This design was run with a modified .lib file in place of the original IHP SG13G2 PDK's. Gate delays, capacitances and power were changed (see the excerpt below), so these are not the results of the original IHP SG13G2. The PDK's .lef, .gds and wire RC files are unchanged.

`src/rtl/wb_queue_pkg.sv`:
```
`default_nettype none
// ============================================================================
// Module      : wb_queue_pkg
// Description : Shared types and widths for the writeback queue. A queue entry
//               is one pending register-file write: {destination, data}.
// Revision    : 1.0  initial release
// ============================================================================
package wb_queue_pkg;

    localparam int REG_ADDR_W = 5;
    localparam int XLEN       = 32;

    typedef struct packed {
        logic [REG_ADDR_W-1:0] rd;
        logic [XLEN-1:0]       data;
    } wb_entry_t;

endpackage : wb_queue_pkg
`default_nettype wire

```
`src/rtl/wb_fwd_match.sv`:
```
`default_nettype none
// ============================================================================
// Module      : wb_fwd_match
// Description : Priority match of one operand read address against the
//               occupied queue entries. Entries are scanned oldest to youngest
//               (head outward) so the youngest match is the one that sticks.
// Ports       : entries  - whole queue storage
//               head     - index of oldest entry
//               count    - number of occupied entries
//               rsrc     - operand register address to look up
//               hit      - some occupied entry targets rsrc
//               data     - data of the youngest such entry (0 if no hit)
// Revision    : 1.0  initial release
// ============================================================================
module wb_fwd_match
    import wb_queue_pkg::*;
#(
    parameter int DEPTH = 4
) (
    input  wb_entry_t [DEPTH-1:0]             entries,
    input  logic [$clog2(DEPTH)-1:0]          head,
    input  logic [$clog2(DEPTH+1)-1:0]        count,
    input  logic [REG_ADDR_W-1:0]             rsrc,
    output logic                              hit,
    output logic [XLEN-1:0]                   data
);

    localparam int PTR_W = $clog2(DEPTH);
    localparam int CNT_W = $clog2(DEPTH+1);

    logic [PTR_W-1:0] w_idx;

    always_comb begin
        hit   = 1'b0;
        data  = '0;
        w_idx = '0;
        // Age k = 0 is the head (oldest); later ages overwrite earlier ones,
        // giving youngest-wins priority without an explicit encoder.
        for (int k = 0; k < DEPTH; k++) begin
            w_idx = head + PTR_W'(k);
            if ((CNT_W'(k) < count) && (entries[w_idx].rd == rsrc)) begin
                hit  = 1'b1;
                data = entries[w_idx].data;
            end
        end
    end

endmodule : wb_fwd_match
`default_nettype wire

```
`src/rtl/wb_queue.sv`:
```
`default_nettype none
// ============================================================================
// Module      : wb_queue
// Description : In-order writeback queue in front of the register file write
//               port. Accepts an ALU result and an MDU result per cycle (ALU
//               is older), drains one entry per cycle onto Rdst/wdata/writereg.
//               Build option WB_QUEUE_FWD_EN: forward the youngest pending
//               write for Rsrc1/Rsrc2; otherwise the fwd outputs are tied 0.
// Ports       : clk, rst                    - clock, sync active-high reset
//               alu_valid/rd/data, alu_ready - ALU result handshake
//               mdu_valid/rd/data, mdu_ready - MDU result handshake
//               wb_hold                      - freeze draining
//               Rdst, wdata, writereg        - register file write port
//               count                        - occupied entries
//               Rsrc1/2, fwdN_hit, fwdN_data - operand forwarding
// Revision    : 1.0  initial release
// ============================================================================
module wb_queue
    import wb_queue_pkg::*;
#(
    parameter int DEPTH = 4
) (
    input  logic                          clk,
    input  logic                          rst,
    input  logic                          alu_valid,
    input  logic [REG_ADDR_W-1:0]         alu_rd,
    input  logic [XLEN-1:0]               alu_data,
    output logic                          alu_ready,
    input  logic                          mdu_valid,
    input  logic [REG_ADDR_W-1:0]         mdu_rd,
    input  logic [XLEN-1:0]               mdu_data,
    output logic                          mdu_ready,
    input  logic                          wb_hold,
    output logic [REG_ADDR_W-1:0]         Rdst,
    output logic [XLEN-1:0]               wdata,
    output logic                          writereg,
    output logic [$clog2(DEPTH+1)-1:0]    count,
    input  logic [REG_ADDR_W-1:0]         Rsrc1,
    input  logic [REG_ADDR_W-1:0]         Rsrc2,
    output logic                          fwd1_hit,
    output logic                          fwd2_hit,
    output logic [XLEN-1:0]               fwd1_data,
    output logic [XLEN-1:0]               fwd2_data
);

    localparam int PTR_W = $clog2(DEPTH);
    localparam int CNT_W = $clog2(DEPTH+1);

    localparam logic [CNT_W-1:0] c_depth    = CNT_W'(DEPTH);
    localparam logic [CNT_W-1:0] c_depth_m1 = CNT_W'(DEPTH-1);

    wb_entry_t [DEPTH-1:0] r_mem;
    logic [PTR_W-1:0]      r_head;
    logic [PTR_W-1:0]      r_tail;
    logic [CNT_W-1:0]      r_count;

    logic                  w_alu_push;
    logic                  w_mdu_push;
    logic                  w_pop;
    logic                  w_not_empty;
    logic [PTR_W-1:0]      w_mdu_slot;
    wb_entry_t             w_head_entry;

    // ------------------------------------------------------------------
    // Handshake. Readiness ignores a same-cycle pop, and mdu_ready only
    // looks at alu_valid so mdu_valid never reaches an output.
    // ------------------------------------------------------------------
    assign w_not_empty = (r_count != '0);
    assign alu_ready   = !rst && (r_count < c_depth);
    assign mdu_ready   = !rst && (alu_valid ? (r_count < c_depth_m1)
                                            : (r_count < c_depth));
    assign w_alu_push  = alu_valid && alu_ready;
    assign w_mdu_push  = mdu_valid && mdu_ready;

    assign writereg    = !rst && w_not_empty && !wb_hold;
    assign w_pop       = writereg;

    // The MDU entry lands one slot behind the ALU entry when both push.
    assign w_mdu_slot  = r_tail + PTR_W'(w_alu_push);

    assign w_head_entry = r_mem[r_head];
    assign Rdst         = w_not_empty ? w_head_entry.rd   : '0;
    assign wdata        = w_not_empty ? w_head_entry.data : '0;
    assign count        = r_count;

    // Storage is not reset: occupancy alone decides what is meaningful.
    always_ff @(posedge clk) begin
        if (w_alu_push) begin
            r_mem[r_tail].rd   <= alu_rd;
            r_mem[r_tail].data <= alu_data;
        end
        if (w_mdu_push) begin
            r_mem[w_mdu_slot].rd   <= mdu_rd;
            r_mem[w_mdu_slot].data <= mdu_data;
        end
    end

    // DEPTH is a power of two, so pointer overflow is the modulo wrap.
    always_ff @(posedge clk) begin
        if (rst) begin
            r_head  <= '0;
            r_tail  <= '0;
            r_count <= '0;
        end else begin
            r_head  <= r_head + PTR_W'(w_pop);
            r_tail  <= r_tail + PTR_W'(w_alu_push) + PTR_W'(w_mdu_push);
            r_count <= r_count + CNT_W'(w_alu_push) + CNT_W'(w_mdu_push)
                       - CNT_W'(w_pop);
        end
    end

`ifdef WB_QUEUE_FWD_EN
    wb_fwd_match #(
        .DEPTH   (DEPTH)
    ) u_fwd1 (
        .entries (r_mem),
        .head    (r_head),
        .count   (r_count),
        .rsrc    (Rsrc1),
        .hit     (fwd1_hit),
        .data    (fwd1_data)
    );

    wb_fwd_match #(
        .DEPTH   (DEPTH)
    ) u_fwd2 (
        .entries (r_mem),
        .head    (r_head),
        .count   (r_count),
        .rsrc    (Rsrc2),
        .hit     (fwd2_hit),
        .data    (fwd2_data)
    );
`else
    logic w_unused_rsrc;
    assign w_unused_rsrc = ^{Rsrc1, Rsrc2};

    assign fwd1_hit  = 1'b0;
    assign fwd2_hit  = 1'b0;
    assign fwd1_data = '0;
    assign fwd2_data = '0;
`endif

endmodule : wb_queue
`default_nettype wire

```
`config.mk`:
```
export PLATFORM = ihp-sg13g2
export DESIGN_NAME = wb_queue
export DESIGN_NICKNAME = d
export VERILOG_FILES = /design/src/rtl/wb_queue_pkg.sv /design/src/rtl/wb_fwd_match.sv /design/src/rtl/wb_queue.sv
export SDC_FILE = /design/constraint.sdc
export NUM_CORES = 1
export LEC_CHECK = 0
export BUFFER_PORTS_ARGS = -buffer_cell sg13g2_buf_2
export CELL_PAD_IN_SITES_DETAIL_PLACEMENT = 2
export CELL_PAD_IN_SITES_GLOBAL_PLACEMENT = 2
export CORE_UTILIZATION = 33
export CTS_CLUSTER_SIZE = 8
export DETAILED_ROUTE_END_ITERATION = 16
export LIB_FILES = /design/modified/sg13g2_stdcell_typ_1p20V_25C.lib
export PLACE_DENSITY_LB_ADDON = 0.1
export SETUP_SLACK_MARGIN = 0.5
export SLEW_MARGIN = 20
export SYNTH_ARGS = -nofsm -noshare
export SYNTH_HDL_FRONTEND = slang
export SYNTH_SLANG_ARGS = --single-unit
```
`constraint.sdc`:
```
create_clock -name clk -period 1.4 [get_ports clk]
set_input_delay 0.28 -clock clk [delete_from_list [all_inputs] [get_ports clk]]
set_output_delay 0.28 -clock clk [all_outputs]
set_load 0.005 [all_outputs]
```
`ihp-sg13g2_excerpts/config.mk`:
```
# From ihp-sg13g2/config.mk (excerpt)
# A value set with ?= is a default, which the design's own settings replace.
export DONT_USE_CELLS += \
sg13g2_lgcp_1 \
sg13g2_sighold \
sg13g2_slgcp_1 \
sg13g2_dfrbp_2
export CORE_MARGIN ?= 17.5
export PLACE_DENSITY ?= 0.65
export MIN_ROUTING_LAYER    ?= Metal2
export MAX_ROUTING_LAYER    ?= Metal5
```
`ihp-sg13g2_excerpts/tech.lef`:
```
# From ihp-sg13g2/lef/sg13g2_tech.lef (excerpt)
LAYER Metal1
  TYPE ROUTING ;
  DIRECTION HORIZONTAL ;
  PITCH 0.42 ;
  WIDTH 0.16 ;
END Metal1
LAYER Metal2
  TYPE ROUTING ;
  DIRECTION VERTICAL ;
  PITCH 0.48 ;
  WIDTH 0.20 ;
END Metal2
LAYER Metal3
  TYPE ROUTING ;
  DIRECTION HORIZONTAL ;
  PITCH 0.42 ;
  WIDTH 0.20 ;
END Metal3
LAYER Metal4
  TYPE ROUTING ;
  DIRECTION VERTICAL ;
  PITCH 0.48 ;
  WIDTH 0.20 ;
END Metal4
LAYER Metal5
  TYPE ROUTING ;
  DIRECTION HORIZONTAL ;
  PITCH 0.42 ;
  WIDTH 0.20 ;
END Metal5
# From ihp-sg13g2/lef/sg13g2_stdcell.lef (excerpt)
SITE CoreSite
  CLASS CORE ;
  SIZE 0.48 BY 3.78 ;
END CoreSite
```
`ihp-sg13g2_excerpts/setRC.tcl`:
```
# From ihp-sg13g2/setRC.tcl (excerpt)
# kohm/um and pF/um, for estimates until the routed wires are extracted.
set_layer_rc -layer Metal2 -resistance 2.53519E-03 -capacitance 1.69121E-04
set_layer_rc -layer Metal3 -resistance 1.54329E-03 -capacitance 1.82832E-04
set_layer_rc -layer Metal4 -resistance 6.31424E-04 -capacitance 1.66454E-04
set_layer_rc -layer Metal5 -resistance 6.84051E-04 -capacitance 8.57431E-05
set_wire_rc -signal -resistance 2.07259E-03 -capacitance 1.73072E-04
set_wire_rc -clock -resistance 2.48603E-03 -capacitance 1.44812E-04
```
`ihp-sg13g2_excerpts/modified/cells.lib`:
```
/* modified .lib: these are not the original PDK's values */
/* An excerpt, not the whole library; the values are the modified ones that the flow read. Cells:
   for some kinds of gate, the type with the most instances after synthesis (run 1). Some cells of
   the worst setup path after layout (run 1) are included. Some of that path's arcs have their delay
   table, with only the index points near the path's slews and loads. The other tables are samples,
   cut to their first index points. Everything else is left out. */
/* /design/modified/sg13g2_stdcell_typ_1p20V_25C.lib (modified) */
library (sg13g2_stdcell_typ_1p20V_25C) {
  delay_model : table_lookup;
  capacitive_load_unit (1,pf);
  leakage_power_unit : "1pW";
  time_unit : "1ns";
  voltage_unit : "1V";
  nom_voltage : 1.2;
  power_lut_template (POWER_7x7ds1) {
    variable_1 : input_transition_time;
    variable_2 : total_output_net_capacitance;
  }
  lu_table_template (TIMING_DELAY_7x7ds1) {
    variable_1 : input_net_transition;
    variable_2 : total_output_net_capacitance;
  }
  power_lut_template (passive_POWER_7x1ds1) {
    variable_1 : input_transition_time;
  }
  cell (sg13g2_a22oi_1) {
    area : 10.8486;
    cell_leakage_power : 354.106;
    pin (Y) {
      direction : "output";
      function : "!((A1*A2)+(B1*B2))";
      max_capacitance : 0.3;
      timing () {
        related_pin : "A1";
        timing_sense : negative_unate;
        timing_type : combinational;
        cell_rise (TIMING_DELAY_7x7ds1) {
          index_1 ("0.0186, 0.0966");
          index_2 ("0.001, 0.0234, 0.039");
          values ( \
            "0.0513715, 0.176272, 0.261954", \
            "0.0779266, 0.207913, 0.293949" \
          );
        }
      }
    }
    pin (A1) {
      direction : "input";
      capacitance : 0.00263807;
    }
    pin (A2) {
      direction : "input";
      capacitance : 0.00263134;
    }
    pin (B1) {
      direction : "input";
      capacitance : 0.00258219;
    }
    pin (B2) {
      direction : "input";
      capacitance : 0.00256308;
    }
  }
  cell (sg13g2_and2_1) {
    area : 9.072;
    cell_leakage_power : 185.774;
    pin (X) {
      direction : "output";
      function : "(A*B)";
      max_capacitance : 0.3;
      timing () {
        related_pin : "A";
        timing_sense : positive_unate;
        timing_type : combinational;
        cell_fall (TIMING_DELAY_7x7ds1) {
          index_1 ("0.0186, 0.0966, 0.174");
          index_2 ("0.001, 0.0234");
          values ( \
            "0.0377749, 0.0752397", \
            "0.0602581, 0.0986568", \
            "0.0742715, 0.113744" \
          );
        }
      }
    }
    pin (A) {
      direction : "input";
      capacitance : 0.00223745;
    }
    pin (B) {
      direction : "input";
      capacitance : 0.00223179;
    }
  }
  cell (sg13g2_buf_1) {
    area : 7.2576;
    cell_leakage_power : 145.618;
    pin (X) {
      direction : "output";
      function : "A";
      max_capacitance : 0.3;
      timing () {
        related_pin : "A";
        timing_sense : positive_unate;
        timing_type : combinational;
        cell_fall (TIMING_DELAY_7x7ds1) {
          index_1 ("0.0186, 0.0966");
          index_2 ("0.001, 0.0234");
          values ( \
            "0.0642919, 0.131627", \
            "0.104287, 0.173406" \
          );
        }
      }
    }
    pin (A) {
      direction : "input";
      capacitance : 0.00237656;
    }
  }
  cell (sg13g2_buf_2) {
    area : 9.072;
    pin (X) {
      direction : "output";
      function : "A";
      max_capacitance : 0.6;
      timing () {
        related_pin : "A";
        timing_sense : positive_unate;
        timing_type : combinational;
        cell_fall (TIMING_DELAY_7x7ds1) {
          index_1 ("0.0186, 0.0966");
          index_2 ("0.001, 0.0468");
          values ( \
            "0.0744782, 0.149533", \
            "0.118741, 0.195382" \
          );
        }
      }
    }
    pin (A) {
      direction : "input";
      capacitance : 0.00275022;
    }
  }
  cell (sg13g2_buf_8) {
    area : 23.5872;
    pin (X) {
      direction : "output";
      function : "A";
      max_capacitance : 2.4;
      timing () {
        related_pin : "A";
        timing_sense : positive_unate;
        timing_type : combinational;
        cell_fall (TIMING_DELAY_7x7ds1) {
          index_1 ("0.0186, 0.0966, 0.174, 0.3294");
          index_2 ("0.001, 0.1872, 0.312");
          values ( \
            "0.0769098, 0.156872, 0.200448", \
            "0.122242, 0.20368, 0.247329", \
            "0.152423, 0.236502, 0.280169", \
            "0.196022, 0.286064, 0.329805" \
          );
        }
      }
    }
    pin (A) {
      direction : "input";
      capacitance : 0.00899407;
    }
  }
  cell (sg13g2_dfrbpq_1) {
    area : 48.9888;
    cell_leakage_power : 1260.97;
    pin (Q) {
      direction : "output";
      function : "IQ";
      max_capacitance : 0.3;
    }
    pin (CLK) {
      direction : "input";
      capacitance : 0.00310204;
      internal_power () {
        rise_power (passive_POWER_7x1ds1) {
          index_1 ("0.0186, 0.0966, 0.174");
          values ( \
            "0.00729089, 0.00703593, 0.00705335" \
          );
        }
      }
    }
    pin (D) {
      direction : "input";
      capacitance : 0.00158997;
    }
    pin (RESET_B) {
      direction : "input";
      capacitance : 0.00569706;
    }
    ff (IQ,IQN) {
      clear : "RESET_B'";
      clocked_on : "CLK";
      next_state : "D";
    }
  }
  cell (sg13g2_dfrbpq_2) {
    area : 50.8032;
    pin (Q) {
      direction : "output";
      function : "IQ";
      max_capacitance : 0.6;
      timing () {
        related_pin : "CLK";
        timing_sense : non_unate;
        timing_type : rising_edge;
        cell_fall (TIMING_DELAY_7x7ds1) {
          index_1 ("0.0186, 0.0966");
          index_2 ("0.001, 0.0468");
          values ( \
            "0.113421, 0.155835", \
            "0.138974, 0.181338" \
          );
        }
      }
    }
    pin (CLK) {
      direction : "input";
      capacitance : 0.00311255;
    }
    pin (D) {
      direction : "input";
      capacitance : 0.00159407;
    }
    pin (RESET_B) {
      direction : "input";
      capacitance : 0.00574641;
    }
    ff (IQ,IQN) {
      clear : "RESET_B'";
      clocked_on : "CLK";
      next_state : "D";
    }
  }
  cell (sg13g2_inv_1) {
    area : 5.4432;
    cell_leakage_power : 156.248;
    pin (Y) {
      direction : "output";
      function : "!(A)";
      max_capacitance : 0.3;
      timing () {
        related_pin : "A";
        timing_sense : negative_unate;
        timing_type : combinational;
        cell_rise (TIMING_DELAY_7x7ds1) {
          index_1 ("0.0186, 0.0966, 0.174");
          index_2 ("0.001, 0.0234");
          values ( \
            "0.0197421, 0.081501", \
            "0.0382401, 0.122284", \
            "0.0474809, 0.154589" \
          );
        }
      }
    }
    pin (A) {
      direction : "input";
      capacitance : 0.00344094;
    }
  }
  cell (sg13g2_mux4_1) {
    area : 38.1024;
    cell_leakage_power : 734.661;
    pin (X) {
      direction : "output";
      function : "(A0*(!S0*!S1))+(A1*(S0*!S1))+(A2*(!S0*S1))+(A3*(S0*S1))";
      max_capacitance : 0.3;
      timing () {
        related_pin : "A0";
        timing_sense : positive_unate;
        timing_type : combinational;
        cell_rise (TIMING_DELAY_7x7ds1) {
          index_1 ("0.0186, 0.0966, 0.174");
          index_2 ("0.001, 0.0234, 0.039");
          values ( \
            "0.112744, 0.178084, 0.214956", \
            "0.139766, 0.205216, 0.242103", \
            "0.162362, 0.22859, 0.265494" \
          );
        }
      }
      internal_power () {
        related_pin : "S1";
        rise_power (POWER_7x7ds1) {
          index_1 ("0.0186, 0.0966, 0.174");
          index_2 ("0.001, 0.0234");
          values ( \
            "0.00907249, 0.00943752", \
            "0.00943044, 0.00987257", \
            "0.00976222, 0.0100966" \
          );
        }
      }
    }
    pin (A0) {
      direction : "input";
      capacitance : 0.00325541;
    }
    pin (A1) {
      direction : "input";
      capacitance : 0.0032289;
    }
    pin (A2) {
      direction : "input";
      capacitance : 0.00325383;
    }
    pin (A3) {
      direction : "input";
      capacitance : 0.00332609;
    }
    pin (S0) {
      direction : "input";
      capacitance : 0.00965107;
    }
    pin (S1) {
      direction : "input";
      capacitance : 0.00587112;
    }
  }
  cell (sg13g2_nand2_1) {
    area : 7.2576;
    cell_leakage_power : 216.113;
    pin (Y) {
      direction : "output";
      function : "!(A*B)";
      max_capacitance : 0.3;
      timing () {
        related_pin : "A";
        timing_sense : negative_unate;
        timing_type : combinational;
        cell_rise (TIMING_DELAY_7x7ds1) {
          index_1 ("0.0186, 0.0966");
          index_2 ("0.001, 0.0234, 0.039");
          values ( \
            "0.025217, 0.0964149, 0.144407", \
            "0.0485132, 0.143759, 0.193463" \
          );
        }
      }
    }
    pin (A) {
      direction : "input";
      capacitance : 0.0034054;
    }
    pin (B) {
      direction : "input";
      capacitance : 0.00351418;
    }
  }
  cell (sg13g2_nor2_1) {
    area : 7.2576;
    cell_leakage_power : 155.067;
    pin (Y) {
      direction : "output";
      function : "!(A+B)";
      max_capacitance : 0.3;
      timing () {
        related_pin : "A";
        timing_sense : negative_unate;
        timing_type : combinational;
        cell_rise (TIMING_DELAY_7x7ds1) {
          index_1 ("0.0186, 0.0966, 0.174");
          index_2 ("0.001, 0.0234");
          values ( \
            "0.0369142, 0.152167", \
            "0.0577373, 0.179555", \
            "0.0690518, 0.203452" \
          );
        }
      }
    }
    pin (A) {
      direction : "input";
      capacitance : 0.00297987;
    }
    pin (B) {
      direction : "input";
      capacitance : 0.00286068;
    }
  }
  cell (sg13g2_o21ai_1) {
    area : 9.072;
    cell_leakage_power : 196.292;
    pin (Y) {
      direction : "output";
      function : "!((A1+A2)*B1)";
      max_capacitance : 0.3;
      timing () {
        related_pin : "A1";
        timing_sense : negative_unate;
        timing_type : combinational;
        cell_rise (TIMING_DELAY_7x7ds1) {
          index_1 ("0.0186, 0.0966");
          index_2 ("0.001, 0.0234");
          values ( \
            "0.0474575, 0.158775", \
            "0.0676973, 0.181783" \
          );
        }
      }
      internal_power () {
        related_pin : "B1";
        rise_power (POWER_7x7ds1) {
          index_1 ("0.0186, 0.0966, 0.174");
          index_2 ("0.001, 0.0234");
          values ( \
            "0.00188149, 0.00245205", \
            "0.0017111, 0.00218983", \
            "0.00187584, 0.00202912" \
          );
        }
      }
    }
    pin (A1) {
      direction : "input";
      capacitance : 0.0028321;
    }
    pin (A2) {
      direction : "input";
      capacitance : 0.0028061;
    }
    pin (B1) {
      direction : "input";
      capacitance : 0.00269609;
    }
  }
  cell (sg13g2_or2_1) {
    area : 9.072;
    cell_leakage_power : 173.491;
    pin (X) {
      direction : "output";
      function : "(A+B)";
      max_capacitance : 0.3;
    }
    pin (A) {
      direction : "input";
      capacitance : 0.0025675;
    }
    pin (B) {
      direction : "input";
      capacitance : 0.002389;
    }
  }
  cell (sg13g2_or3_1) {
    area : 12.7008;
    pin (X) {
      direction : "output";
      function : "(A+B+C)";
      max_capacitance : 0.3;
      timing () {
        related_pin : "A";
        timing_sense : positive_unate;
        timing_type : combinational;
        cell_fall (TIMING_DELAY_7x7ds1) {
          index_1 ("0.0186, 0.0966");
          index_2 ("0.001, 0.0234");
          values ( \
            "0.155569, 0.243254", \
            "0.187168, 0.275034" \
          );
        }
      }
    }
    pin (A) {
      direction : "input";
      capacitance : 0.002698;
    }
    pin (B) {
      direction : "input";
      capacitance : 0.00262874;
    }
    pin (C) {
      direction : "input";
      capacitance : 0.0024992;
    }
  }
  cell (sg13g2_tiehi) {
    area : 7.2576;
    cell_leakage_power : 111.487;
    pin (L_HI) {
      direction : "output";
      function : "1";
    }
  }
  cell (sg13g2_xnor2_1) {
    area : 14.5152;
    cell_leakage_power : 496.656;
    pin (Y) {
      direction : "output";
      function : "!(A^B)";
      max_capacitance : 0.3;
      timing () {
        related_pin : "A";
        timing_sense : non_unate;
        timing_type : combinational;
        cell_rise (TIMING_DELAY_7x7ds1) {
          index_1 ("0.0186, 0.0966, 0.174");
          index_2 ("0.001, 0.0234, 0.039");
          values ( \
            "0.0391652, 0.134219, 0.19897", \
            "0.0589952, 0.15738, 0.222393", \
            "0.071314, 0.177384, 0.242959" \
          );
        }
      }
    }
    pin (A) {
      direction : "input";
      capacitance : 0.00489096;
    }
    pin (B) {
      direction : "input";
      capacitance : 0.00442683;
    }
  }
}
```
The following results are with the modified .lib, not the original.
-- Use of the excerpt's cells after synthesis (run 1)
- instances and area (cell ; count ; area of all instances (µm²)):
    dfrbpq_1 ; 155 ; 7593.3
    o21ai_1 ; 154 ; 1397.1
    inv_1 ; 152 ; 827.4
    a22oi_1 ; 111 ; 1204.2
    buf_1 ; 91 ; 660.4
    nor2_1 ; 83 ; 602.4
    and2_1 ; 41 ; 372.0
    nand2_1 ; 38 ; 275.8
    mux4_1 ; 37 ; 1409.8
    buf_2 ; 31 ; 281.2
    buf_8 ; 18 ; 424.6
    xnor2_1 ; 4 ; 58.1
    or2_1 ; 2 ; 18.1
    or3_1 ; 1 ; 12.7
    tiehi ; 1 ; 7.3
    types not in the excerpt (18) ; 82 ; 963.4
    all cells ; 1001 ; 16107.7

-- Cell delays on the worst setup path of the routed design (run 1)
Extracted parasitics: loads include the wires, and delays are computed at the effective capacitance, not at the whole load.
- kind: flip-flop to output port
- launch clock arrival: 0.4739 ns
- arc by arc (cell ; arc ; transitions ; input wire delay (ns) ; input slew (ns) ; load (pF) ; cell delay (ns) ; arrival at the output (ns)):
    dfrbpq_2 ; CLK to Q ; rise to fall ; 0.0000 ; 0.0336 ; 0.0098 ; 0.1264 ; 0.6003
    or3_1 ; A to X ; fall to fall ; 0.0001 ; 0.0196 ; 0.0217 ; 0.2367 ; 0.8371
    buf_8 ; A to X ; fall to fall ; 0.0003 ; 0.1093 ; 0.0466 ; 0.1463 ; 0.9837
    buf_1 ; A to X ; fall to fall ; 0.0001 ; 0.0422 ; 0.0093 ; 0.1016 ; 1.0854
    buf_8 ; A to X ; fall to fall ; 0.0000 ; 0.0465 ; 0.0232 ; 0.1026 ; 1.1881
    and2_1 ; A to X ; fall to fall ; 0.0004 ; 0.0302 ; 0.0071 ; 0.0513 ; 1.2399
    buf_2 ; A to X ; fall to fall ; 0.0001 ; 0.0217 ; 0.0088 ; 0.0890 ; 1.3290
- arrival time: 1.3291 ns
- data required time: 1.1200 ns
- path slack: -0.2091 ns

The following results are with the modified .lib, not the original.
==> flow_metrics.py, run 1 <==
metrics = {
    "critical_path": {
        "r2r_end": "r_mem[138]",
        "path_class": "reg -> out",
        "cp-startpoint": "count[0]",
        "crit_path_end": "Rdst[4]",
        "r2r.worst_path.cells": 11,
        "worstSetupEndpointType": "output port",
        "crit_arrival_ps": 1330,
        "start_kind": "flip-flop",
        "crit_required_ps": 1120,
        "rrSetupSlack_ps": 40,
        "path_max_fanout": 5,
        "r2r-start": "count[0]",
    },
    "cts": {
        "htree_levels": 5,
        "clk_pin_slew_ps": 40,
        "cts_tree": "built",
        "cts_made_buffers": 49,
        "insertion_delay_ps": 480,
        "ctsRootBufferMaster": "buf_8",
        "clock_path_buffers": 3,
        "cts_sinks": 155,
    },
    "synthesis": {
        "synthSimpleGateAreaFrac": 0.0954,
        "synthXorXnorAreaFrac": 0.00451,
        "synth_compound_area_frac": 0.197,
        "synth_area_mm2": 0.0161,
        "synth_cell_types": 33,
        "ys.warnings.count": 1,
        "ys_seq_area_frac": 0.471,
        "yosys_register_bits": 155,
        "synth.avg_cell_area_um2": 16.1,
        "synthCells": 1001,
        "synth_mux_area_frac": 0.0886,
        "synth_comb_area_leader": "compound AO/OA/AOI/OAI gates",
    },
    "placement": {
        "dp_hpwl_um": 33700,
        "portBuffers": 121,
        "placed_cell_area_mm2": 0.0193,
        "gp_congestion": 0.502,
    },
    "sta": {
        "fin_ws_ps": -209,
        "slew_violations": 0,
        "min_period_ps": 1610,
        "fmax_ghz": 0.621,
        "drv_fanout": 1,
        "finalCritPeriodShare": 1.15,
        "tightestPinTransition_ps": 319,
        "setup_viol": 37,
        "rsz0062_at_grt": "yes",
        "final_hold_viol_count": 0,
        "worst_clock_skew_ps": 10.4,
        "slew_headroom": 0.873,
        "hold_ws_ps": 16.9,
    },
    "route": {
        "wirelength_um": 45100,
        "dr_wl_metal3_um": 20000,
        "drc": 0,
        "drt_iter0_drc": 248,
        "avgViaCountPerCell": 5.42,
        "metal2Wirelength_um": 24800,
        "wl_metal4_um": 285,
        "vias": 7971,
        "wl_per_cell_um": 30.7,
        "dr.pass1.iters": 4,
        "ant_nets": 0,
    },
    "floorplanning": {
        "rows": 58,
        "die_w_um": 256,
        "taps": 0,
        "dieArea_mm2": 0.0655,
        "initial_core_util": 0.334,
        "coreArea_mm2": 0.0483,
        "die_h_um": 256,
        "io_pins": 198,
    },
    "layout": {
        "syn_to_final_growth_pct": 41.9,
        "antenna_cells": 0,
        "layout.nets": 1554,
        "drive_gt1_frac": 0.203,
        "fin_util": 0.473,
        "stdcell_area_mm2": 0.0229,
    },
    "pwr": {
        "ir_drop_mv": 12.9,
        "powerDensity_mw_per_mm2": 758,
        "p_leak_nw": 3280,
    },
    "min_path": {
        "hold_class": "in -> reg",
    },
    "global_routing": {
        "grt_overflow": 0,
        "grt_pass1_wl_um": 67800,
        "antenna_found_initial": 0,
        "grt_use_total": 0.0907,
        "grt_pass1_vias": 9071,
        "grt_start_max_net_pins": 17,
    },
    "run_status": {
        "run_status": "complete, but fails checks",
        "violations": "max-fanout violations, negative setup slack",
    },
    "run": {
        "cap_viol_max_count": 0,
    },
}
-- layout make-up --
| cell class | count | area, um^2 |
|---|---|---|
| Inverter | 153 | 838 |
| Sequential cell | 155 | 7600 |
| Timing Repair Buffer | 340 | 5020 |
| Fill cell | 3084 | 25400 |
| Tie cell | 221 | 1600 |
| Clock inverter | 5 | 27.2 |
| Clock buffer | 51 | 1520 |
| Multi-Input combinational cell | 545 | 6260 |
-- kinds of logic after synthesis --
logic type | count (synthesis)
xor gates and xnor gates | 5
muxes | 38
buffers and inverters | 299
and+or+nand+nor | 190
other | 2
AOI/OAI and AO/OA | 312
DFF | 155
-- worst min-delay path by stage --
stage | depth (start not counted) | from | slack, ps | to
2_1_floorplan | 2 | r_mem[38] | 190 | r_mem[38]
3_3_place_gp | 2 | r_mem[29] | 200 | r_mem[29]
3_5_place_dp | 2 | r_mem[0] | 200 | r_mem[0]
4_1_cts | 3 | alu_data[22] | 0.2 | r_mem[22]
5_1_grt | 3 | mdu_data[26] | 4 | r_mem[26]
6_report | 3 | mdu_data[26] | 20 | r_mem[26]
-- what timing repair did --
action	in CTS	in global routing
gates resized for setup	56	45
pin swaps	2	11
endpoints found under the setup margin	197	198
setup buffers	15	7
hold buffers	54	8
endpoints found under the hold margin	54	20
-- power breakdown --
group | internal, W | total (W) | switching (W)
Clock | 0.00418 | 0.00588 | 0.00170
Sequential | 0.00555 | 0.00625 | 0.000703
Combinational | 0.00332 | 0.00520 | 0.00189
-- sequential cells by signal (all words and copies together) (netlist names) --
name / cells
r_head: 2
r_tail: 2
r_mem: 148
count: 3
-- stage by stage --
step | instances | power (W) | setup TNS [ps] | worst slack [ps]
global route | 1470 | 0.0182 | -11320 | -304
finish | 1470 | 0.0173 | -5370 | -209
global placement | 1330 | 0.0105 | -19370 | -236
CTS | 1455 | 0.0172 | -13990 | -260
floorplan | 1220 | 0.00925 | 0 | 19.4
detailed placement | 1330 | 0.0107 | -22610 | -250
-- cell usage after synthesis --
cell / instances / share of area
nand2b_1: 3 / 0.0017
nand3_1: 5 / 0.0028
mux4_1: 37 / 0.088
nand3b_1: 2 / 0.0016
o21ai_1: 154 / 0.087
xnor2_1: 4 / 0.0036
and3_1: 3 / 0.0024
buf_1: 91 / 0.041
nor2_2: 1 / 0.00068
xor2_1: 1 / 0.00090
or3_1: 1 / 0.00079
inv_4: 1 / 0.00068
tielo: 1 / 0.00045
tiehi: 1 / 0.00045
nand2_1: 38 / 0.017
a21oi_1: 8 / 0.0045
or2_1: 2 / 0.0011
and4_1: 1 / 0.00090
buf_2: 31 / 0.017
nor2_1: 83 / 0.037
a21o_1: 38 / 0.030
inv_1: 152 / 0.051
and2_1: 41 / 0.023
dfrbpq_1: 155 / 0.47
nor4_1: 1 / 0.00068
mux2_1: 1 / 0.0011
a22oi_1: 111 / 0.075
buf_8: 18 / 0.026
nand4_1: 1 / 0.00068
buf_4: 6 / 0.0054
nor2b_1: 2 / 0.0011
a21oi_2: 1 / 0.00090
nor3_1: 6 / 0.0034
-- per-layer routing --
metal,GRT usage,vias up,part of all wire
Metal1,-,4211,-
Metal2,0.223,3719,0.55
Metal3,0.147,41,0.44
Metal4,0,0,0.0063
Metal5,0,-,0
-- cell usage in the layout, fill, tap and decap left out, types with 18 or more instances in the layout --
cell           netlist  routed
nor2_1              83      82
a21o_1              38      38
dlygate4sd3_1        0      62
nand2_1             38      38
buf_4                6      18
dfrbpq_1           155     150
tiehi                1     155
buf_16               0      31
tielo                1      66
inv_1              152     157
mux4_1              37      37
buf_8               18      97
buf_2               31     133
o21ai_1            154     154
a22oi_1            111     111
and2_1              41      35
buf_1               91      50
-- worst max-delay path, stage by stage (launching register included) --
cell      delay [ps]
dfrbpq_2         130
or3_1            240
buf_8            150
buf_1            100
buf_8            100
and2_1            50
buf_2             90
Note: power is estimated with default switching activity, not from simulation.
==> run 2, diff against run 1 <==
--- a/config.mk
+++ b/config.mk
@@ -8,6 +8,7 @@
 export BUFFER_PORTS_ARGS = -buffer_cell sg13g2_buf_2
 export CELL_PAD_IN_SITES_DETAIL_PLACEMENT = 2
 export CELL_PAD_IN_SITES_GLOBAL_PLACEMENT = 2
+export CORE_MARGIN = 24
 export CORE_UTILIZATION = 33
 export CTS_CLUSTER_SIZE = 8
 export DETAILED_ROUTE_END_ITERATION = 16
The following results are with the modified .lib, not the original.
==> run 2 against run 1 <==
Against the previous run: the flow still finishes with violations (max-fanout violations, negative setup slack); die area increased by 10%; sequential share of layout area decreased by 0.94 points; global-route usage decreased by 0.48 points; largest cell class unchanged; largest power group unchanged.
==> flow_metrics.py, run 2 (synthesis gave the netlist of run 1 again) <==
metrics = {
    "run_status": {
        "run_status": "complete, but fails checks",
        "violations": "max-fanout violations, negative setup slack",
    },
    "critical_path": {
        "start_kind": "flip-flop",
        "crit_required_ps": 1120,
        "path_max_fanout": 8,
        "path_class": "reg -> out",
        "worstSetupEndpointType": "output port",
        "crit_arrival_ps": 1280,
    },
    "layout": {
        "ff_latch_area_mm2": 0.00760,
        "largest_reg_flops": 148,
        "antenna_cells": 0,
        "fin_util": 0.495,
        "top_register": "r_mem",
        "layout.nets": 1564,
        "syn_to_final_growth_pct": 46.0,
        "layout_commonest_cell": "inv_1",
        "nFillCells": 2967,
        "drive_gt1_frac": 0.212,
        "multi_input_area_mm2": 0.00625,
        "final_cell_mix": "157 x inv_1, 155 x tiehi, 154 x o21ai_1",
        "stdcell_area_mm2": 0.0235,
    },
    "sta": {
        "rsz0062_at_grt": "yes",
        "fmax_ghz": 0.640,
        "min_period_ps": 1560,
        "setup_viol": 185,
        "drv_fanout": 1,
        "tightestPinTransition_ps": 268,
        "fin_ws_ps": -162,
        "hold_ws_ps": 19.1,
        "final_hold_viol_count": 0,
        "worst_clock_skew_ps": 16.7,
        "slew_headroom": 0.893,
        "slew_violations": 0,
        "finalCritPeriodShare": 1.12,
    },
    "route": {
        "wl_per_cell_um": 33.4,
        "avgViaCountPerCell": 5.52,
        "drc": 0,
        "vias": 8164,
        "dr.pass1.iters": 4,
        "drt_iter0_drc": 405,
        "wirelength_um": 49400,
        "dr_wl_metal3_um": 20500,
        "wl_metal4_um": 804,
        "metal2Wirelength_um": 28100,
        "ant_nets": 0,
    },
    "global_routing": {
        "grtUsagemetal4": 0.000592,
        "grt_overflow": 0,
        "use_metal3": 0.133,
        "grt_use_total": 0.0859,
        "grt_pass1_vias": 9124,
        "grt_pass1_wl_um": 70800,
        "grt_use_metal2": 0.219,
        "antenna_found_initial": 0,
        "grt-busiest-layer": "Metal2",
        "grt_start_max_net_pins": 17,
    },
    "floorplanning": {
        "io_pins": 198,
        "die_h_um": 269,
        "die_w_um": 269,
        "coreArea_mm2": 0.0476,
        "dieArea_mm2": 0.0723,
        "taps": 0,
        "rows": 57,
        "initial_core_util": 0.339,
    },
    "pwr": {
        "p_leak_nw": 3160,
        "seq_power_share": 0.354,
        "powerDensity_mw_per_mm2": 753,
        "p_comb_frac": 0.312,
        "ir_drop_mv": 18.1,
        "switchingPower_w": 0.00446,
        "internal_power_w": 0.0133,
        "clockPowerShare": 0.334,
        "switching_share": 0.252,
    },
    "placement": {
        "dp_hpwl_um": 35500,
        "place_ws_ps": -218,
        "placed_cell_area_mm2": 0.0195,
        "gp_congestion": 0.529,
        "portBuffers": 121,
    },
    "cts": {
        "cts_made_buffers": 49,
        "cts_sinks": 155,
        "htree_levels": 5,
        "cts_tree": "built",
        "insertion_delay_ps": 490,
        "clk_pin_slew_ps": 40,
        "clock_path_buffers": 3,
        "ctsRootBufferMaster": "buf_8",
    },
    "run": {
        "cap_viol_max_count": 0,
    },
    "min_path": {
        "hold_class": "in -> reg",
    },
}
[run 2: final timing paths]
check                                  from   endpoint  slack, ps  cells after the start
worst min-delay path            mdu_data[0]   r_mem[0]         20                      3
worst max register to register     count[0]  r_mem[67]       -160                     11
worst max-delay path               count[0]  wdata[21]       -160                      5
worst min register to register    r_mem[24]  r_mem[24]        210                      2
[run 2: final cells by class]
class,instances,share of cell area
flip-flops and latches,155,0.323
repair buffers,350,0.242
multi-input cells,545,0.266
clock buffers,51,0.0645
clock inverters,5,0.00116
inverters,153,0.0356
tie cells,221,0.0682
[run 2: power groups by stage]
stage                     registers [W]  clock network, W  logic (W)
after floorplan                 0.00600                 0    0.00325
after global placement          0.00628                 0    0.00434
after detailed placement        0.00633                 0    0.00443
after CTS                       0.00628           0.00594    0.00520
after global routing            0.00642           0.00619    0.00600
final                           0.00628           0.00591    0.00553
[run 2: critical path, cell delays in order, from the launching register on]
cell      delay [ps]
dfrbpq_2         140
or3_1            240
buf_8            160
buf_16           110
and2_1            50
buf_2             90
[run 2: repair_timing]
item / in CTS / in global routing
gates cloned: 0 / 0
hold buffers: 46 / 0
endpoints found under the hold margin: 44 / 0
resized for setup: 90 / 46
setup endpoints to repair: 195 / 198
setup buffers: 27 / 12
pin swaps: 17 / 57
[run 2: through the flow]
step	TNS [ps]	instances	total power, W
3_5_place_dp	-20830	1339	0.0108
6_report	-18410	1480	0.0177
4_1_cts	-8240	1468	0.0174
2_1_floorplan	0	1220	0.00925
3_3_place_gp	-16200	1339	0.0106
5_1_grt	-37800	1480	0.0186
[run 2: routing by layer]
| metal | share of wire | vias up |
|---|---|---|
| Metal2 | 0.57 | 3821 |
| Metal4 | 0.016 | 0 |
| Metal3 | 0.42 | 126 |
| Metal1 | - | 4217 |
| Metal5 | 0 | - |
==> run 3, diff against run 2 <==
--- a/config.mk
+++ b/config.mk
@@ -5,17 +5,16 @@
 export SDC_FILE = /design/constraint.sdc
 export NUM_CORES = 1
 export LEC_CHECK = 0
-export BUFFER_PORTS_ARGS = -buffer_cell sg13g2_buf_2
 export CELL_PAD_IN_SITES_DETAIL_PLACEMENT = 2
 export CELL_PAD_IN_SITES_GLOBAL_PLACEMENT = 2
 export CORE_MARGIN = 24
-export CORE_UTILIZATION = 33
+export CORE_UTILIZATION = 37
 export CTS_CLUSTER_SIZE = 8
 export DETAILED_ROUTE_END_ITERATION = 16
+export DONT_BUFFER_PORTS = 1
 export LIB_FILES = /design/modified/sg13g2_stdcell_typ_1p20V_25C.lib
 export PLACE_DENSITY_LB_ADDON = 0.1
 export SETUP_SLACK_MARGIN = 0.5
-export SLEW_MARGIN = 20
 export SYNTH_ARGS = -nofsm -noshare
 export SYNTH_HDL_FRONTEND = slang
 export SYNTH_SLANG_ARGS = --single-unit
The following results are with the modified .lib, not the original.
==> run 3 against run 2 <==
Against the previous run: the run still ends with max-fanout violations, negative setup slack unresolved; combinational power shrank 11%; count of clock-buffer cells in the layout is 2 lower; fmax fell by 0.46%; utilization is 3.9 points higher; largest cell class unchanged; highest routed layer unchanged; non-clock buffer count is 106 lower; clock power down 0.7%; flip-flop and latch count is the same; register-to-register slack better by 50 ps; via count shrank 2.9%; hold slack improved by 34 ps.
==> flow_metrics.py, run 3 (synthesis gave the netlist of run 1 again) <==
metrics = {
    "run_status": {
        "run_status": "complete, but fails checks",
        "violations": "max-fanout violations, negative setup slack",
    },
    "layout": {
        "syn_to_final_growth_pct": 40.9,
        "fin_util": 0.534,
        "layout_commonest_cell": "inv_1",
        "layout.nets": 1458,
        "antenna_cells": 0,
        "drive_gt1_frac": 0.149,
        "stdcell_area_mm2": 0.0227,
        "top_register": "r_mem",
        "largest_reg_flops": 148,
        "final_cell_mix": "157 x inv_1, 155 x tiehi, 154 x o21ai_1",
    },
    "cts": {
        "insertion_delay_ps": 500,
        "cts_made_buffers": 49,
        "cts_tree": "built",
        "clk_pin_slew_ps": 40,
        "clock_path_buffers": 3,
        "htree_levels": 5,
        "cts_sinks": 155,
        "ctsRootBufferMaster": "buf_8",
    },
    "route": {
        "avgViaCountPerCell": 5.78,
        "dr.pass1.iters": 4,
        "ant_nets": 0,
        "metal2Wirelength_um": 26600,
        "dr_wl_metal3_um": 21400,
        "wirelength_um": 49000,
        "highest_layer": "Metal4",
        "drc": 0,
        "drt_iter0_drc": 358,
        "wl_metal4_um": 1040,
        "wl_per_cell_um": 35.7,
        "vias": 7929,
    },
    "global_routing": {
        "grt_pass1_wl_um": 69300,
        "antenna_found_initial": 0,
        "grt_pass1_vias": 8760,
        "grt_overflow": 0,
        "grt_use_total": 0.0938,
        "grt_start_max_net_pins": 17,
    },
    "placement": {
        "placed_cell_area_mm2": 0.0181,
        "gp_congestion": 0.539,
        "portBuffers": 0,
        "dp_hpwl_um": 34300,
        "place_ws_ps": -98.3,
    },
    "critical_path": {
        "max_stage_delay_ps": 250,
        "crit_top_cell": "buf_8",
        "worstPathCellList": "or3_1 > buf_8 > buf_2 > buf_8 > and2_1",
        "crit_slowest_cell": "or3_1",
        "path_class": "reg -> out",
        "worstSetupEndpointType": "output port",
        "start_kind": "flip-flop",
        "crit_required_ps": 1120,
        "crit_arrival_ps": 1290,
        "path_max_fanout": 8,
    },
    "sta": {
        "hold_ws_ps": 53.1,
        "fin_ws_ps": -169,
        "tightestPinTransition_ps": 310,
        "drv_fanout": 1,
        "finalCritPeriodShare": 1.12,
        "worst_clock_skew_ps": 23.9,
        "slew_headroom": 0.877,
        "fmax_ghz": 0.637,
        "rsz0062_at_grt": "yes",
        "min_period_ps": 1570,
        "slew_violations": 0,
        "final_hold_viol_count": 0,
        "setup_viol": 153,
    },
    "floorplanning": {
        "die_h_um": 257,
        "taps": 0,
        "io_pins": 198,
        "coreArea_mm2": 0.0425,
        "dieArea_mm2": 0.0659,
        "initial_core_util": 0.379,
        "die_w_um": 257,
        "rows": 54,
    },
    "pwr": {
        "p_leak_nw": 2670,
        "switchingPower_w": 0.00435,
        "powerDensity_mw_per_mm2": 754,
        "switching_share": 0.254,
        "clockPowerShare": 0.343,
        "internal_power_w": 0.0128,
        "seq_power_share": 0.368,
        "p_comb_frac": 0.289,
        "ir_drop_mv": 13.2,
    },
    "run": {
        "cap_viol_max_count": 0,
    },
    "min_path": {
        "hold_class": "in -> reg",
    },
}
## run 3: changes by cell type in the layout (fill, tap and decap cells not counted), moves of 3 or more
cell	before	now
buf_2	136	23
dlygate4sd3_1	46	77
buf_1	59	43
buf_8	99	88
nand2_1	37	29
nand2_2	1	9
and2_1	39	36
and2_2	2	5
## run 3: metal layers
layer,up-vias,track usage
Metal5,-,0
Metal1,4020,-
Metal3,100,0.153
Metal4,0,0.000331
Metal2,3809,0.230
## run 3: worst max-delay path: cells and delay by family (launching register included)
family | cells | cell delay, ps
and+or+nand+nor | 2 | 310
DFF | 1 | 160
buffers and inverters | 3 | 350
## run 3: final timing paths
check	startpoint	to	slack, ps	depth (start not counted)
setup / recovery	count[1]	Rdst[3]	-170	5
hold / removal	rst	count[2]	50	4
setup reg to reg	count[2]	r_mem[32]	-110	10
hold reg to reg	r_mem[25]	r_mem[25]	210	2
## run 3: through the flow
| step | std cells | TNS (ps) | power, W |
|---|---|---|---|
| 2_1_floorplan | 1220 | 0 | 0.00925 |
| 3_3_place_gp | 1201 | -3140 | 0.0102 |
| 3_5_place_dp | 1201 | -3900 | 0.0103 |
| 4_1_cts | 1359 | -6160 | 0.0170 |
| 5_1_grt | 1372 | -21830 | 0.0179 |
| 6_report | 1372 | -10760 | 0.0171 |
## run 3: layout make-up
| type | instances | area (um^2) |
|---|---|---|
| Clock inverter | 5 | 27.2 |
| Clock buffer | 49 | 1500 |
| Inverter | 153 | 838 |
| Sequential cell | 155 | 7600 |
| Timing Repair Buffer | 244 | 4820 |
| Multi-Input combinational cell | 545 | 6300 |
| Fill cell | 2520 | 19800 |
| Tie cell | 221 | 1600 |
## run 3: what timing repair did
action | CTS | global route
endpoints found under the setup margin | 195 | 197
resized for setup | 113 | 37
hold buffers | 77 | 0
hold endpoints to repair | 155 | 0
pin swaps | 90 | 15
setup buffers | 27 | 13
## run 3: power by group through the flow
stage / Clock (W) / Combinational [W] / Sequential (W)
3_3_place_gp: 0 / 0.00390 / 0.00626
4_1_cts: 0.00591 / 0.00479 / 0.00629
3_5_place_dp: 0 / 0.00397 / 0.00631
2_1_floorplan: 0 / 0.00325 / 0.00600
5_1_grt: 0.00615 / 0.00535 / 0.00644
6_report: 0.00587 / 0.00494 / 0.00629
